This design was run with a modified .lib file in place of the original IHP SG13G2 PDK's. Gate delays, capacitances and power were changed (see the excerpt below), so these are not the results of the original IHP SG13G2. The PDK's .lef, .gds and wire RC files are unchanged.

**config.mk**
```make
export PLATFORM = ihp-sg13g2
export DESIGN_NAME = output_port
export DESIGN_NICKNAME = d
export VERILOG_FILES = /design/src/rtl/output_port.sv
export SDC_FILE = /design/constraint.sdc
export NUM_CORES = 1
export LEC_CHECK = 0
export ABC_AREA = 1
export BUFFER_PORTS_ARGS = -buffer_cell sg13g2_buf_2
export CORE_MARGIN = 22
export CORE_UTILIZATION = 40
export CTS_BUF_LIST = sg13g2_buf_8
export CTS_CLUSTER_SIZE = 8
export DETAILED_ROUTE_END_ITERATION = 10
export LIB_FILES = /design/modified/sg13g2_stdcell_typ_1p20V_25C.lib
export PLACE_DENSITY = 0.61
export SYNTH_ARGS = -nofsm -noshare
export SYNTH_HDL_FRONTEND = slang
export SYNTH_SLANG_ARGS = --single-unit
```
**constraint.sdc**
```tcl
create_clock -name clk -period 1.3 [get_ports clk]
set_clock_uncertainty 0.15 [all_clocks]
set_input_delay 0.13 -clock clk [delete_from_list [all_inputs] [get_ports clk]]
set_output_delay 0.13 -clock clk [all_outputs]
set_load 0.01 [all_outputs]
```
**src/rtl/output_port.sv**
```systemverilog
// Buffered CPU-to-pins output port: write FIFO feeding a four-phase strobe/ack transmitter.
// Optional readback of the driven pins is enabled with OUTPUT_PORT_READBACK_EN.
module output_port #(
    parameter int WIDTH = 8,
    parameter int DEPTH = 4
) (
    input  logic             clk,
    input  logic             rst,
    input  logic             wr_en,
    input  logic [WIDTH-1:0] data_in,
    output logic             full,
    output logic             empty,
    output logic             overflow,
    output logic             busy,
    output logic [WIDTH-1:0] pins_out,
    output logic             strobe,
    input  logic             ack
`ifdef OUTPUT_PORT_READBACK_EN
    ,
    input  logic             rd_en,
    output logic [WIDTH-1:0] data_out
`endif
);

    localparam int AW = $clog2(DEPTH);
    localparam logic [AW:0] FULL_CNT = DEPTH[AW:0];

    typedef enum logic [1:0] {
        IDLE,
        DRIVE,
        RELEASE
    } state_t;

    state_t           state_q;
    logic [WIDTH-1:0] mem_q [DEPTH];
    logic [AW-1:0]    wr_ptr_q;
    logic [AW-1:0]    rd_ptr_q;
    logic [AW:0]      count_q;
    logic [AW:0]      count_d;
    logic [WIDTH-1:0] pins_q;
    logic             strobe_q;
    logic             overflow_q;
    logic             push;
    logic             pop;

    // Both flags come from the pre-edge count, so a write while full is dropped
    // even when the transmitter pops in the same cycle.
    assign full  = (count_q == FULL_CNT);
    assign empty = (count_q == '0);
    assign push  = wr_en & ~full;
    assign pop   = (state_q == IDLE) & ~empty;

    always_comb begin
        count_d = count_q;
        case ({push, pop})
            2'b10:   count_d = count_q + 1'b1;
            2'b01:   count_d = count_q - 1'b1;
            default: count_d = count_q;
        endcase
    end

    // Storage has no reset: clearing the pointers is enough to discard queued data.
    always_ff @(posedge clk) begin
        if (push) begin
            mem_q[wr_ptr_q] <= data_in;
        end
    end

    always_ff @(posedge clk or posedge rst) begin
        if (rst) begin
            wr_ptr_q   <= '0;
            rd_ptr_q   <= '0;
            count_q    <= '0;
            overflow_q <= 1'b0;
        end else begin
            count_q <= count_d;
            if (push) begin
                wr_ptr_q <= wr_ptr_q + AW'(1);
            end
            if (pop) begin
                rd_ptr_q <= rd_ptr_q + AW'(1);
            end
            if (wr_en && full) begin
                overflow_q <= 1'b1;
            end
        end
    end

    // Transmit handshake; pins only change on the IDLE-to-DRIVE transition.
    always_ff @(posedge clk or posedge rst) begin
        if (rst) begin
            state_q  <= IDLE;
            pins_q   <= '0;
            strobe_q <= 1'b0;
        end else begin
            case (state_q)
                IDLE: begin
                    if (!empty) begin
                        pins_q   <= mem_q[rd_ptr_q];
                        strobe_q <= 1'b1;
                        state_q  <= DRIVE;
                    end
                end
                DRIVE: begin
                    if (ack) begin
                        strobe_q <= 1'b0;
                        state_q  <= RELEASE;
                    end
                end
                RELEASE: begin
                    if (!ack) begin
                        state_q <= IDLE;
                    end
                end
                default: begin
                    strobe_q <= 1'b0;
                    state_q  <= IDLE;
                end
            endcase
        end
    end

    assign pins_out = pins_q;
    assign strobe   = strobe_q;
    assign overflow = overflow_q;
    assign busy     = (state_q != IDLE) | ~empty;

`ifdef OUTPUT_PORT_READBACK_EN
    assign data_out = rd_en ? pins_q : '0;
`endif

endmodule

```
**ihp-sg13g2_excerpts/config.mk**
```make
# From ihp-sg13g2/config.mk (excerpt)
# The design's config.mk overrides what is set with ?=.
export DONT_USE_CELLS += \
sg13g2_lgcp_1 \
sg13g2_sighold \
sg13g2_slgcp_1 \
sg13g2_dfrbp_2
export IO_PLACER_V ?= Metal2
export IO_PLACER_H ?= Metal3
export CORE_MARGIN ?= 17.5
export PLACE_DENSITY ?= 0.65
export MIN_ROUTING_LAYER    ?= Metal2
export MAX_ROUTING_LAYER    ?= Metal5
```
**ihp-sg13g2_excerpts/tech.lef**
```lef
# From ihp-sg13g2/lef/sg13g2_tech.lef (excerpt)
LAYER Metal2
  TYPE ROUTING ;
  DIRECTION VERTICAL ;
  PITCH 0.48 ;
  WIDTH 0.20 ;
END Metal2
LAYER Metal3
  TYPE ROUTING ;
  DIRECTION HORIZONTAL ;
  PITCH 0.42 ;
  WIDTH 0.20 ;
END Metal3
LAYER Metal4
  TYPE ROUTING ;
  DIRECTION VERTICAL ;
  PITCH 0.48 ;
  WIDTH 0.20 ;
END Metal4
LAYER Metal5
  TYPE ROUTING ;
  DIRECTION HORIZONTAL ;
  PITCH 0.42 ;
  WIDTH 0.20 ;
END Metal5
# From ihp-sg13g2/lef/sg13g2_stdcell.lef (excerpt)
SITE CoreSite
  CLASS CORE ;
  SIZE 0.48 BY 3.78 ;
END CoreSite
```
**ihp-sg13g2_excerpts/setRC.tcl**
```tcl
# From ihp-sg13g2/setRC.tcl (excerpt)
# Resistance in kohm and capacitance in pF, per um of wire. Final timing uses extracted values instead.
set_layer_rc -layer Metal2 -resistance 2.53519E-03 -capacitance 1.69121E-04
set_layer_rc -layer Metal3 -resistance 1.54329E-03 -capacitance 1.82832E-04
set_layer_rc -layer Metal4 -resistance 6.31424E-04 -capacitance 1.66454E-04
set_layer_rc -layer Metal5 -resistance 6.84051E-04 -capacitance 8.57431E-05
set_wire_rc -signal -resistance 2.07259E-03 -capacitance 1.73072E-04
set_wire_rc -clock -resistance 2.48603E-03 -capacitance 1.44812E-04
```
**ihp-sg13g2_excerpts/modified/cells.lib**
```liberty
/* modified .lib: these are not the original PDK's values */
/* Excerpt of the modified library that the flow read. Cells: for some kinds of gate, the type with
   the most instances after synthesis (run 1). Some cells of the worst setup path after synthesis
   (run 1) are included. Delay tables are given for some arcs of that path, cut to the rows and
   columns near its slews and loads. The other tables are samples, cut to their first index points.
   Other cells, attributes and tables are omitted. */
/* /design/modified/sg13g2_stdcell_typ_1p20V_25C.lib (modified) */
library (sg13g2_stdcell_typ_1p20V_25C) {
  delay_model : table_lookup;
  capacitive_load_unit (1,pf);
  leakage_power_unit : "1pW";
  time_unit : "1ns";
  voltage_unit : "1V";
  nom_voltage : 1.2;
  power_lut_template (POWER_7x7ds1) {
    variable_1 : input_transition_time;
    variable_2 : total_output_net_capacitance;
  }
  lu_table_template (TIMING_DELAY_7x7ds1) {
    variable_1 : input_net_transition;
    variable_2 : total_output_net_capacitance;
  }
  power_lut_template (passive_POWER_7x1ds1) {
    variable_1 : input_transition_time;
  }
  cell (sg13g2_a21oi_1) {
    area : 9.072;
    cell_leakage_power : 80.1339;
    pin (Y) {
      direction : "output";
      function : "!((A1*A2)+B1)";
      max_capacitance : 0.3;
      timing () {
        related_pin : "A1";
        timing_sense : negative_unate;
        timing_type : combinational;
        cell_rise (TIMING_DELAY_7x7ds1) {
          index_1 ("0.0186, 0.0966");
          index_2 ("0.001, 0.0234, 0.039");
          values ( \
            "0.0774018, 0.29486, 0.443414", \
            "0.119869, 0.348417, 0.497671" \
          );
        }
      }
    }
    pin (A1) {
      direction : "input";
      capacitance : 0.00229058;
    }
    pin (A2) {
      direction : "input";
      capacitance : 0.00231761;
    }
    pin (B1) {
      direction : "input";
      capacitance : 0.0021875;
    }
  }
  cell (sg13g2_buf_8) {
    area : 23.5872;
    cell_leakage_power : 360.199;
    pin (X) {
      direction : "output";
      function : "A";
      max_capacitance : 2.4;
      timing () {
        related_pin : "A";
        timing_sense : positive_unate;
        timing_type : combinational;
        cell_fall (TIMING_DELAY_7x7ds1) {
          index_1 ("0.0186, 0.0966");
          index_2 ("0.001, 0.1872, 0.312");
          values ( \
            "0.0857355, 0.174874, 0.223451", \
            "0.136269, 0.227053, 0.275711" \
          );
        }
      }
    }
    pin (A) {
      direction : "input";
      capacitance : 0.00702394;
    }
  }
  cell (sg13g2_dfrbpq_1) {
    area : 48.9888;
    cell_leakage_power : 342.046;
    pin (Q) {
      direction : "output";
      function : "IQ";
      max_capacitance : 0.3;
      timing () {
        related_pin : "CLK";
        timing_sense : non_unate;
        timing_type : rising_edge;
        cell_fall (TIMING_DELAY_7x7ds1) {
          index_1 ("0.0186, 0.0966");
          index_2 ("0.001, 0.0234");
          values ( \
            "0.186685, 0.253033", \
            "0.232192, 0.298692" \
          );
        }
      }
    }
    pin (CLK) {
      direction : "input";
      capacitance : 0.0025758;
      internal_power () {
        rise_power (passive_POWER_7x1ds1) {
          index_1 ("0.0186, 0.0966, 0.174");
          values ( \
            "0.0124829, 0.0120464, 0.0120762" \
          );
        }
      }
    }
    pin (D) {
      direction : "input";
      capacitance : 0.00132025;
    }
    pin (RESET_B) {
      direction : "input";
      capacitance : 0.00473059;
    }
    ff (IQ,IQN) {
      clear : "RESET_B'";
      clocked_on : "CLK";
      next_state : "D";
    }
  }
  cell (sg13g2_inv_1) {
    area : 5.4432;
    cell_leakage_power : 41.5821;
    pin (Y) {
      direction : "output";
      function : "!(A)";
      max_capacitance : 0.3;
      timing () {
        related_pin : "A";
        timing_sense : negative_unate;
        timing_type : combinational;
        cell_rise (TIMING_DELAY_7x7ds1) {
          index_1 ("0.0186, 0.0966, 0.174");
          index_2 ("0.001, 0.0234");
          values ( \
            "0.0283793, 0.117158", \
            "0.0549701, 0.175783", \
            "0.0682538, 0.222221" \
          );
        }
      }
    }
    pin (A) {
      direction : "input";
      capacitance : 0.00209324;
    }
  }
  cell (sg13g2_nand2_1) {
    area : 7.2576;
    cell_leakage_power : 41.4353;
    pin (Y) {
      direction : "output";
      function : "!(A*B)";
      max_capacitance : 0.3;
      timing () {
        related_pin : "A";
        timing_sense : negative_unate;
        timing_type : combinational;
        cell_fall (TIMING_DELAY_7x7ds1) {
          index_1 ("0.0966, 0.174");
          index_2 ("0.001, 0.0234");
          values ( \
            "0.0698692, 0.218591", \
            "0.08682, 0.265581" \
          );
        }
      }
      internal_power () {
        related_pin : "B";
        rise_power (POWER_7x7ds1) {
          index_1 ("0.0186, 0.0966");
          index_2 ("0.001, 0.0234");
          values ( \
            "0.00138107, 0.00148553", \
            "0.00127306, 0.00138915" \
          );
        }
      }
    }
    pin (A) {
      direction : "input";
      capacitance : 0.00288593;
    }
    pin (B) {
      direction : "input";
      capacitance : 0.00297812;
    }
  }
  cell (sg13g2_nor2_1) {
    area : 7.2576;
    cell_leakage_power : 68.8265;
    pin (Y) {
      direction : "output";
      function : "!(A+B)";
      max_capacitance : 0.3;
    }
    pin (A) {
      direction : "input";
      capacitance : 0.00310149;
    }
    pin (B) {
      direction : "input";
      capacitance : 0.00297744;
    }
  }
  cell (sg13g2_nor3_1) {
    area : 9.072;
    pin (Y) {
      direction : "output";
      function : "!(A+B+C)";
      max_capacitance : 0.3;
      timing () {
        related_pin : "B";
        timing_sense : negative_unate;
        timing_type : combinational;
        cell_rise (TIMING_DELAY_7x7ds1) {
          index_1 ("0.0186, 0.0966");
          index_2 ("0.001, 0.0234");
          values ( \
            "0.0677624, 0.256657", \
            "0.0916588, 0.283949" \
          );
        }
      }
    }
    pin (A) {
      direction : "input";
      capacitance : 0.0030712;
    }
    pin (B) {
      direction : "input";
      capacitance : 0.00308271;
    }
    pin (C) {
      direction : "input";
      capacitance : 0.00295674;
    }
  }
  cell (sg13g2_o21ai_1) {
    area : 9.072;
    cell_leakage_power : 107.644;
    pin (Y) {
      direction : "output";
      function : "!((A1+A2)*B1)";
      max_capacitance : 0.3;
      timing () {
        related_pin : "A1";
        timing_sense : negative_unate;
        timing_type : combinational;
        cell_rise (TIMING_DELAY_7x7ds1) {
          index_1 ("0.0186, 0.0966");
          index_2 ("0.001, 0.0234");
          values ( \
            "0.0641678, 0.214682", \
            "0.0915344, 0.245791" \
          );
        }
      }
      internal_power () {
        related_pin : "B1";
        rise_power (POWER_7x7ds1) {
          index_1 ("0.0186, 0.0966, 0.174");
          index_2 ("0.001, 0.0234");
          values ( \
            "0.0012946, 0.00168719", \
            "0.00117737, 0.00150676", \
            "0.00129071, 0.00139619" \
          );
        }
      }
    }
    pin (A1) {
      direction : "input";
      capacitance : 0.00276467;
    }
    pin (A2) {
      direction : "input";
      capacitance : 0.00273929;
    }
    pin (B1) {
      direction : "input";
      capacitance : 0.0026319;
    }
  }
  cell (sg13g2_tiehi) {
    area : 7.2576;
    cell_leakage_power : 34.259;
    pin (L_HI) {
      direction : "output";
      function : "1";
    }
  }
  cell (sg13g2_xnor2_1) {
    area : 14.5152;
    cell_leakage_power : 105.174;
    pin (Y) {
      direction : "output";
      function : "!(A^B)";
      max_capacitance : 0.3;
    }
    pin (A) {
      direction : "input";
      capacitance : 0.00505961;
    }
    pin (B) {
      direction : "input";
      capacitance : 0.00457948;
    }
  }
  cell (sg13g2_xor2_1) {
    area : 14.5152;
    pin (X) {
      direction : "output";
      function : "(A^B)";
      max_capacitance : 0.3;
      timing () {
        related_pin : "A";
        timing_sense : non_unate;
        timing_type : combinational;
        cell_rise (TIMING_DELAY_7x7ds1) {
          index_1 ("0.0186, 0.0966, 0.174");
          index_2 ("0.001, 0.0234");
          values ( \
            "0.060488, 0.196387", \
            "0.0899598, 0.23048", \
            "0.107996, 0.259179" \
          );
        }
      }
    }
    pin (A) {
      direction : "input";
      capacitance : 0.00517074;
    }
    pin (B) {
      direction : "input";
      capacitance : 0.00462205;
    }
  }
}
```
# results with the modified .lib
-- After elaboration in Yosys (flattened, before gate mapping)
Memory sizes are Yosys's and may differ from the RTL's. A register that Yosys moved wholly into a read port is not among the register bits.
Index checks and enable logic that the tools add are counted.
- RAM bits: 32
- logic and storage cells: 43
- memories: 1
- bits of input ports: 12
- output and inout bits: 13
- register bits: 11
- memories (name ; depth ; width ; read ports ; clocked after Yosys merged registers in ; wr ports ; RTL line ; RTL):
    mem_q ; 4 ; 8 ; 1 ; 1 ; 1 ; 35 ; logic [WIDTH-1:0] mem_q [DEPTH];
- reduce and logical (&&, ||, !) cells: 8
- bitwise operators: 6
- mux-type cells: 10
- add/subtract/negate cells: 4
- eq/ne operators: 8
- operators with widths (cell ; number):
    2-bit 2-to-1 mux ; 3
    2-bit inequality test (second input constant) ; 3
    2-bit one-hot mux with 3 select lines ; 1
    3-bit one-hot mux with 2 select lines ; 1
    3-bit AND reduction ; 2
    2-bit by 1-bit adder with 2-bit output (second input constant) ; 2
    2-bit by 1-bit equality test with 1-bit output (second input constant) ; 2
    2-bit equality test (second input constant) ; 2
    1-bit 2-to-1 mux ; 4
    2-bit nonzero test ; 2
    3-bit by 1-bit adder with 3-bit output (second input constant) ; 1
    3-bit equality test (second input constant) ; 1
    3-bit logical NOT ; 1
    1-bit NOT ; 3
    1-bit one-hot mux with 3 select lines ; 1
    3-bit by 1-bit subtractor with 3-bit output (second input constant) ; 1
    1-bit AND ; 2
    2-bit logical NOT ; 1
    2-bit AND reduction ; 1
    1-bit logical AND ; 1
    1-bit bitwise OR ; 1

-- Logic depth before layout (Yosys ltp)
Gate-level depths: netlist (run 1).
- depth in word-level cells: 5
- mapped depth: 8

-- Least setup slack after synthesis (run 1)
OpenSTA, ideal clock, no wires.
- kind: register to register
- start point: register count_q[0]
- end point: register count_q[2]
- path slack: 40 ps
- arrival time: 968 ps
- path buffers: 1
- cell stages (with the launch flop): 8
- clock period less this slack: 1260 ps
- path through: dfrbpq_1 nor3_1 nor2b_1 buf_8 xor2_1 nand2_1 nor2_1 nor2b_1
- cells in the longest elaborated chain, start to end: 5
- elaborated cells on any way between the ends: 12
- those cells by class: add/sub: 2; eq/ne: 3; mux: 1; bitwise: 4; reduce/logical: 2
- ends and longest elaborated chain (element ; RTL line ; RTL):
    start: declaration ; 38 ; logic [AW:0] count_q;
    start signal: assignment ; 76 ; count_q <= count_d;
    3-bit logical NOT (*) ; 49 ; assign empty = (count_q == '0);
    net empty ; 12 ; output logic empty,
    1-bit NOT (no line) (*) ; n/a ;
    1-bit AND (*) ; 51 ; assign pop = (state_q == IDLE) & ~empty;
    2-bit by 1-bit equality test with 1-bit output or 2-bit equality test (tied branches) ; 55 ; case ({push, pop})
    3-bit one-hot mux with 2 select lines or 2-bit nonzero test (tied branches) ; n/a ;
The timed path passes the listed nets; every way through them passes the cells marked *.
A chain may end at the register's enable or synchronous reset.

-- Final worst setup path (run 1)
- start point: register count_q[2]
- end point: memory mem_q[1][3]
- cells in the longest elaborated chain, start to end: 5
- ends and longest elaborated chain (element ; RTL line ; RTL):
    3-bit equality test ; 48 ; assign full = (count_q == FULL_CNT);
    1-bit NOT ; 50 ; assign push = wr_en & ~full;
    1-bit AND ; 50 ;
    1-bit 2-to-1 mux ; 64 ; if (push) begin
    1-bit 2-to-1 mux (implied by the code) ; 65 ; mem_q[wr_ptr_q] <= data_in;
    end: declaration ; 35 ;
No other way between the ends.

-- Use of the excerpt's cells after synthesis (run 1)
- cells by type (cell ; number ; area of all instances (um2)):
    o21ai_1 ; 59 ; 535.2
    dfrbpq_1 ; 51 ; 2498.4
    inv_1 ; 48 ; 261.3
    nand2_1 ; 43 ; 312.1
    nor2_1 ; 22 ; 159.7
    a21oi_1 ; 9 ; 81.6
    nor3_1 ; 9 ; 81.6
    buf_8 ; 5 ; 117.9
    xnor2_1 ; 3 ; 43.5
    xor2_1 ; 3 ; 43.5
    tiehi ; 1 ; 7.3
    other types (11) ; 23 ; 243.1
    total ; 276 ; 4385.4

-- Slew, load and delay along the worst setup path after synthesis (run 1)
OpenSTA, ideal clock, no wires.
- kind: register to register
- launch clock arrival: 0.0000 ns
- arcs (cell ; arc ; edge in and out ; input slew (ns) ; output load (pF) ; cell delay (ns)):
    dfrbpq_1 ; CLK->Q ; rise->fall ; 0.0000 ; 0.0201 ; 0.2324
    nor3_1 ; B->Y ; fall->rise ; 0.0838 ; 0.0160 ; 0.2160
    nor2b_1 ; A->Y ; rise->fall ; 0.2254 ; 0.0090 ; 0.0940
    buf_8 ; A->X ; fall->fall ; 0.0682 ; 0.0280 ; 0.1309
    xor2_1 ; A->X ; fall->rise ; 0.0376 ; 0.0098 ; 0.1212
    nand2_1 ; A->Y ; rise->fall ; 0.1124 ; 0.0029 ; 0.0865
    nor2_1 ; B->Y ; fall->rise ; 0.0613 ; 0.0031 ; 0.0577
    nor2b_1 ; A->Y ; rise->fall ; 0.0497 ; 0.0013 ; 0.0297
- arrival time: 0.9685 ns
- data required time: 1.0082 ns
- path slack: 0.0397 ns

# results with the modified .lib
==> impl_metrics.json, run 1 <==
{
  "status": "completed",
  "grt_usage_pct": 4.83,
  "ir_worst_vdd_v": 0.00639,
  "min-delay-path-class": "input pin to flip-flop",
  "worst-path-buf-inv": 2,
  "maxCapViolCount": 0,
  "dp_slack_ns": 0.00825,
  "antenna_found_initial": 0,
  "p_leak_nw": 209,
  "ant_nets": 0,
  "cts_made_buffers": 9,
  "die-width_um": 149,
  "crit_chain": "inv_4, nor3_2, nor2b_2, nand2_2, nor2_2, buf_2, nand2_1, o21ai_1",
  "post-route-drc-count": 0,
  "crit_path_end_kind": "flip-flop",
  "nets": 387,
  "cp_data_required_time_ns": 1.24,
  "r2r_setup_slack_ns": 0.03,
  "h-tree-depth": 3,
  "fmax_ghz": 0.785,
  "first_pass_iters": 4,
  "cellPowerDensity_mw_per_mm2": 1170,
  "nWellTaps": 0,
  "regArea_mm2": 0.00250,
  "dr_total_vias": 1881,
  "synthDominantCellAreaShare_pct": 57.0,
  "clk_pin_slew_worst_paths_ns": 0.04,
  "syn_inst": 276,
  "slew_viol_final": 0,
  "boundaryPins": 25,
  "setup_viol": 0,
  "cts_sinks": 51,
  "synthFlopType": "dfrbpq_1",
  "seq_area_frac_synth_pct": 57.0,
  "ys_warn_count": 1,
  "totalWireLength_um": 7390,
  "diodes": 0,
  "synth_most_common_cell": "o21ai_1",
  "drt_iter0_drc": 81,
  "fin_ws_ns": 0.0256,
  "clock_latency_ns": 0.24,
  "startpoint_type": "flip-flop",
  "synthTopCellsByCount": "o21ai_1 (59), dfrbpq_1 (51), inv_1 (48), nand2_1 (43), nor2_1 (22)",
  "die_h_um": 149,
  "drv_fanout": 0,
  "clock_path_buffers": 2,
  "grt_pass1_vias": 2004,
  "wl_per_cell_um": 19.5,
  "slew_headroom_pct": 89.7,
  "yosys-top-cells-area": "dfrbpq_1 (57%), o21ai_1 (12%), nand2_1 (7.1%), inv_1 (6.0%), nor2_1 (3.6%)",
  "synth_top_cell_by_area": "dfrbpq_1",
  "grt_pass1_wl_um": 11800,
  "grt_max_degree": 9,
  "whs_ns": 0.0491,
  "dp_hpwl_um": 5660,
  "min_period_over_period_pct": 98.0,
  "area_growth_pct": 24.7,
  "clockRootBuffer": "buf_8",
  "worst_ep_arrival_time_ns": 1.21,
  "placementRows": 27,
  "slowest_delay_ns": 0.24,
  "avgViaCountPerCell": 4.98,
  "rsz0062_at_grt": "yes",
  "fill_cells": 645,
  "min_period_ns": 1.27,
  "cp_slowest_cell": "dfrbpq_2",
  "syn-cell-area_mm2": 0.00439,
  "hold_viol": 0,
  "die_area_mm2": 0.0221,
  "drive_above_1_share_pct": 18.8,
  "worst_slew_pin_slew_ns": 0.257,
  "grt_overflow": 0,
  "gp_congestion": 0.474,
  "cts_tree": "built",
  "port-buffer-count": 24,
  "path_delay_family": "simple AND/OR/NAND/NOR gates",
  "yosysUniqueCellTypes": 22,
  "crit_type": "flip-flop to flip-flop",
  "avgSynthCellArea_um2": 15.9,
  "synth-seq-cells": 51,
  "start_util_pct": 41.3,
  "multi_input_area_mm2": 0.00146,
  "path_max_fanout": 3,
  "coreArea_mm2": 0.0106
}
-- metrics by stage --
step                power, mW  instances  util, %  instance area [um^2]  TNS (ns)
CTS                      6.33        376     50.0                  5320         0
global route             6.80        378     51.4                  5470    -0.273
floorplan                4.94        307        -                  4610         0
finish                   6.42        378     51.4                  5470         0
detailed placement       5.47        353     46.3                  4920         0
global placement         5.46        353     46.3                  4920         0
-- flip-flops by register name, indices dropped and copies added, names as in the netlist --
signal    cells
count_q       3
mem_q        32
overflow      1
pins_out      8
rd_ptr_q      2
state_q       2
strobe        1
wr_ptr_q      2
-- layout by cell type, fill, tap and decap left out, drive strengths merged, types with 9 or more instances in the layout --
| cell type | count |
|---|---|
| a21oi | 9 |
| nand2 | 44 |
| nor2 | 24 |
| tiehi | 32 |
| dfrbpq | 51 |
| nor3 | 12 |
| o21ai | 59 |
| buf | 68 |
| dlygate4sd3 | 9 |
| inv | 55 |
-- cell type report --
| type | instances | share of cell area, % |
|---|---|---|
| Clock buffer | 9 | 3.88 |
| Clock inverter | 5 | 0.498 |
| Inverter | 50 | 5.21 |
| Multi-Input combinational cell | 163 | 26.8 |
| Sequential cell | 51 | 45.8 |
| Tie cell | 32 | 4.25 |
| Timing Repair Buffer | 68 | 13.6 |
-- final timing paths --
check / from / end / cells past startpoint
worst max-delay path: count_q[2]$_DFFE_PP0P_ / mem_q[1][3]$_DFFE_PP_ / 8
worst min-delay path: wr_en / overflow$_DFFE_PP0P_ / 2
max in group asynchronous: rst / pins_out[4]$_DFFE_PP0P_ / 3
worst min register to register: strobe$_DFFE_PP0P_ / strobe$_DFFE_PP0P_ / 2
worst max register to register: count_q[2]$_DFFE_PP0P_ / mem_q[1][3]$_DFFE_PP_ / 8
min in group asynchronous: rst / count_q[0]$_DFFE_PP0P_ / 2
-- layer usage --
metal   global-route usage (%)  share of wire, %  up-vias  wire [um]
Metal1                       -                 -     1077          -
Metal2                    11.6                53      794       3890
Metal5                       0                 0        -          0
Metal4                  0.0848              0.87        0         64
Metal3                    8.02                46       10       3430
-- where the power goes --
group          switching (mW)  internal, mW
Combinational            1.01         0.717
Clock                   0.363         0.465
Sequential              0.235          3.63
Total                    1.60          4.82
-- timing repair --
action / CTS / global route
pin swaps: 0 / 3
gates resized for setup: 4 / 27
setup buffers: 0 / 2
endpoints found under the setup margin: 3 / 38
hold buffers: 9 / 0
hold endpoints to repair: 27 / 0
-- cells by family after synthesis --
kind of cell,after synthesis,synth area share (%)
xor gates and xnor gates,6,1.99
buffers and inverters,61,10.3
DFF,51,57.0
AOI/OAI and AO/OA,69,14.4
other,1,0.165
and+or+nand+nor,88,16.2
Note: power is estimated with default switching activity, not from simulation.
==> inputs of run 2 (changes only) <==
Settings changed: RECOVER_POWER from default to 100.
# results with the modified .lib
==> impl_metrics.json, run 2 (synthesized netlist as in run 1, its figures left out) <==
{
  "slew_viol_final": 0,
  "nets": 387,
  "clock_path_buffers": 2,
  "endpoint": "mem_q[1][3]$_DFFE_PP_",
  "area_growth_pct": 24.2,
  "p_leak_nw": 209,
  "worst_slew_pin_slew_ns": 0.253,
  "grt_max_degree": 9,
  "finish.instance_area_mm2": 0.00545,
  "avgViaCountPerCell": 4.96,
  "status": "completed",
  "grt_usage_pct": 4.83,
  "min-delay-path-class": "input pin to flip-flop",
  "fmax_ghz": 0.785,
  "r2r_setup_slack_ns": 0.03,
  "coreArea_mm2": 0.0106,
  "cts_sinks": 51,
  "nWellTaps": 0,
  "drive_above_1_share_pct": 15.9,
  "post-route-drc-count": 0,
  "first_pass_iters": 4,
  "drt_iter0_drc": 77,
  "slowest_delay_ns": 0.24,
  "dr_total_vias": 1876,
  "gp_congestion": 0.474,
  "grt_pass1_vias": 2004,
  "fin_ws_ns": 0.0254,
  "port-buffer-count": 24,
  "ir_worst_vdd_v": 0.00787,
  "path_max_fanout": 3,
  "clockRootBuffer": "buf_8",
  "fill_cells": 646,
  "grt_pass1_wl_um": 11800,
  "ant_nets": 0,
  "die_area_mm2": 0.0221,
  "diodes": 0,
  "clock_latency_ns": 0.24,
  "drv_fanout": 0,
  "cp_data_required_time_ns": 1.24,
  "r2r-start": "count_q[2]$_DFFE_PP0P_",
  "setup_viol": 0,
  "die-width_um": 149,
  "start_util_pct": 41.3,
  "r2r-end": "mem_q[1][3]$_DFFE_PP_",
  "crit_type": "flip-flop to flip-flop",
  "die_h_um": 149,
  "cts_tree": "built",
  "h-tree-depth": 3,
  "top_register": "mem_q",
  "dp_hpwl_um": 5660,
  "finish.utilization_pct": 51.2,
  "placementRows": 27,
  "place_area_mm2": 0.00492,
  "boundaryPins": 25,
  "hold_viol": 0,
  "totalWireLength_um": 7370,
  "worst_ep_arrival_time_ns": 1.21,
  "clk_pin_slew_worst_paths_ns": 0.04,
  "dp_slack_ns": 0.00825,
  "worstSetupStartpoint": "count_q[2]$_DFFE_PP0P_",
  "min_period_over_period_pct": 98.0,
  "crit_chain": "inv_4, nor3_2, nor2b_2, nand2_2, nor2_2, buf_2, nand2_1, o21ai_1",
  "maxCapViolCount": 0,
  "wl_per_cell_um": 19.5,
  "startpoint_type": "flip-flop",
  "grt_overflow": 0,
  "finalPower_mw": 6.39,
  "ff2ff_path_depth": 8,
  "mostFrequentLayoutCells": "o21ai_1 (59), inv_1 (52), dfrbpq_1 (48)",
  "final_common_cell": "o21ai_1",
  "crit_path_end_kind": "flip-flop",
  "slew_headroom_pct": 89.9,
  "antenna_found_initial": 0,
  "cts_made_buffers": 9,
  "largest_reg_flops": 32,
  "cp_slowest_cell": "dfrbpq_2",
  "min_period_ns": 1.27,
  "rsz0062_at_grt": "yes",
  "cellPowerDensity_mw_per_mm2": 1170
}
run 2: cell types whose count changed in the layout (fill, tap and decap cells not counted):
cell	delta
buf_1	+11
buf_2	-11
run 2: area by class of cell:
cell class                 count  area [um^2]  area share, %
sequential                    51         2500           46.0
timing repair buffer          68          722           13.3
multi-input combinational    163         1460           26.9
clock inverter                 5         27.2          0.500
tie                           32          232           4.26
inverter                      50          285           5.23
clock buffer                   9          212           3.90
run 2: timing repair:
item | in CTS | in global routing
hold buffers | 9 | 0
gates resized for setup | 4 | 27
pin swaps | 0 | 3
setup endpoints to repair | 3 | 38
hold endpoints to repair | 27 | 0
setup buffers | 0 | 2
run 2: worst max-delay path: cells and delay by family (launching register included):
kind	cells	cell delay, ns
AOI/OAI and AO/OA	1	0.04
buffers and inverters	2	0.21
DFF	1	0.24
and+or+nand+nor	5	0.49
run 2: power breakdown:
group | total, mW | internal [mW] | switching, mW
combinational | 1.70 | 0.692 | 1.01
sequential | 3.87 | 3.63 | 0.233
clock | 0.828 | 0.465 | 0.363
run 2: routing by layer:
metal   track usage [%]  vias to the layer above  part of all wire [%]  routed length (um)
Metal5                0                        -                     0                   0
Metal4           0.0848                        0                  0.87                  64
Metal3             8.02                       10                    46                3410
Metal2             11.6                      790                    53                3900
Metal1                -                     1076                     -                   -
run 2: worst min path at each step:
stage	start	endpoint	slack [ns]	cells after the start
after floorplan	data_in[0]	mem_q[0][0]$_DFFE_PP_	0.09	2
after global placement	strobe$_DFFE_PP0P_	strobe$_DFFE_PP0P_	0.18	2
after detailed placement	strobe$_DFFE_PP0P_	strobe$_DFFE_PP0P_	0.19	2
after CTS	wr_en	overflow$_DFFE_PP0P_	0.04	2
after global routing	wr_en	overflow$_DFFE_PP0P_	0.03	2
final	wr_en	overflow$_DFFE_PP0P_	0.05	2
run 2: through the flow:
step / hold WS (ns) / TNS (ns) / cells
floorplan: 0.0931 / 0 / 307
global placement: 0.181 / 0 / 353
detailed placement: 0.189 / 0 / 353
CTS: 0.0382 / 0 / 376
global route: 0.0326 / -0.273 / 378
finish: 0.0491 / 0 / 378
==> inputs of run 3 (changes only) <==
Settings changed: BUFFER_PORTS_ARGS -buffer_cell sg13g2_buf_2 to default, DONT_BUFFER_PORTS from default to 1, PLACE_DENSITY 0.61 to 0.59.
# results with the modified .lib
==> impl_metrics.json, run 3 (synthesized netlist as in run 1, its figures left out) <==
{
  "worst_ep_arrival_time_ns": 1.01,
  "crit_path_end_kind": "output pin",
  "cts_sinks": 51,
  "p_leak_nw": 215,
  "status": "completed",
  "dp_slack_ns": 0.0125,
  "routed-wl-metal3_um": 3270,
  "die_area_mm2": 0.0221,
  "fin_ws_ns": 0.00748,
  "slew_viol_final": 0,
  "grt_overflow": 0,
  "cts_made_buffers": 9,
  "layout.cells.non_filler": 361,
  "dp_hpwl_um": 5480,
  "coreArea_mm2": 0.0106,
  "clock_latency_ns": 0.24,
  "nets": 370,
  "start_util_pct": 41.3,
  "top_register": "mem_q",
  "diodes": 0,
  "largest_reg_flops": 32,
  "dr_total_vias": 1847,
  "avgViaCountPerCell": 5.12,
  "finalPower_mw": 6.36,
  "boundaryPins": 25,
  "fmax_ghz": 0.774,
  "worst_slew_pin_slew_ns": 0.270,
  "wl_metal4_um": 91,
  "placementRows": 27,
  "path_delay_family": "buffers and inverters",
  "grt_pass1_vias": 1909,
  "h-tree-depth": 3,
  "drt_iter0_drc": 52,
  "cp_slowest_cell": "dfrbpq_2",
  "cellPowerDensity_mw_per_mm2": 1180,
  "gp_congestion": 0.473,
  "area_growth_pct": 22.7,
  "wl_per_cell_um": 19.7,
  "min-delay-path-class": "input pin to flip-flop",
  "clk_pin_slew_worst_paths_ns": 0.04,
  "die-width_um": 149,
  "path_max_fanout": 4,
  "first_pass_iters": 4,
  "crit_chain": "nor3_2, buf_8, nand2_2, buf_8",
  "drive_above_1_share_pct": 15.5,
  "totalWireLength_um": 7120,
  "ir_worst_vdd_v": 0.00913,
  "crit_type": "flip-flop to output pin",
  "maxCapViolCount": 0,
  "min_period_ns": 1.29,
  "cp_data_required_time_ns": 1.02,
  "grt_max_degree": 9,
  "post-route-drc-count": 0,
  "grt_usage_pct": 4.68,
  "startpoint_type": "flip-flop",
  "nWellTaps": 0,
  "cpMostUsedCell": "buf_8",
  "port-buffer-count": 0,
  "drv_fanout": 0,
  "placed_cells": 331,
  "ant_nets": 0,
  "min_period_over_period_pct": 99.4,
  "grt_pass1_wl_um": 11300,
  "metal2_length_um": 3760,
  "slew_headroom_pct": 89.2,
  "antenna_found_initial": 0,
  "rsz0062_at_grt": "yes",
  "cts_tree": "built",
  "slowest_delay_ns": 0.25,
  "clockRootBuffer": "buf_8",
  "die_h_um": 149,
  "final_common_cell": "o21ai_1",
  "fill_cells": 614,
  "clock_path_buffers": 2,
  "setup_viol": 0,
  "hold_viol": 0,
  "mostFrequentLayoutCells": "o21ai_1 (59), inv_1 (52), dfrbpq_1 (48)",
  "worst-path-buf-inv": 2
}
## run 3: worst paths after layout
| kind | start | end | slack [ns] | cells past startpoint |
|---|---|---|---|---|
| max | count_q[0]$_DFFE_PP0P_ | busy | 0.007 | 4 |
| min | wr_en | wr_ptr_q[0]$_DFFE_PP0P_ | 0.06 | 3 |
| max reg2reg | count_q[2]$_DFFE_PP0P_ | mem_q[3][4]$_DFFE_PP_ | 0.05 | 8 |
| min reg2reg | mem_q[2][3]$_DFFE_PP_ | mem_q[2][3]$_DFFE_PP_ | 0.20 | 2 |
| max in group asynchronous | rst | pins_out[1]$_DFFE_PP0P_ | 0.50 | 2 |
| min in group asynchronous | rst | count_q[1]$_DFFE_PP0P_ | 0.12 | 1 |
## run 3: cell type report
type	count	area [um^2]	area share [%]
Inverter	50	285	5.29
Multi-Input combinational cell	163	1490	27.7
Clock inverter	5	27.2	0.506
Timing Repair Buffer	51	628	11.7
Clock buffer	9	212	3.94
Tie cell	32	232	4.32
Sequential cell	51	2500	46.5
## run 3: worst min-delay path, cell delays in order
cell     delay, ns
nor2b_2       0.08
buf_2         0.13
xor2_1        0.06
## run 3: stage by stage
step                instance area, um^2  hold WS (ns)  util (%)  setup TNS (ns)
finish                             5380        0.0606      50.6               0
floorplan                          4610        0.0931         -               0
global route                       5380        0.0590      50.6          -0.465
global placement                   4710        0.0962      44.3               0
CTS                                5090        -0.158      47.9         -0.0338
detailed placement                 4710         0.100      44.3               0
## run 3: metal layers
| metal | up-vias | GRT usage, % | part of all wire [%] |
|---|---|---|---|
| Metal4 | 0 | 0 | 1.3 |
| Metal5 | - | 0 | 0 |
| Metal1 | 1043 | - | - |
| Metal3 | 18 | 7.99 | 46 |
| Metal2 | 786 | 11.1 | 53 |
## run 3: power breakdown
part           total, mW  internal (mW)  switching (mW)
sequential          3.92           3.64           0.279
combinational       1.64          0.685           0.952
clock              0.802          0.464           0.338
total               6.36           4.79            1.57
## run 3: what timing repair did
action | CTS | global route
setup endpoints to repair | 1 | 42
setup buffers | 0 | 6
pin swaps | 1 | 3
endpoints found under the hold margin | 35 | 12
hold buffers | 7 | 3
gates resized for setup | 6 | 41
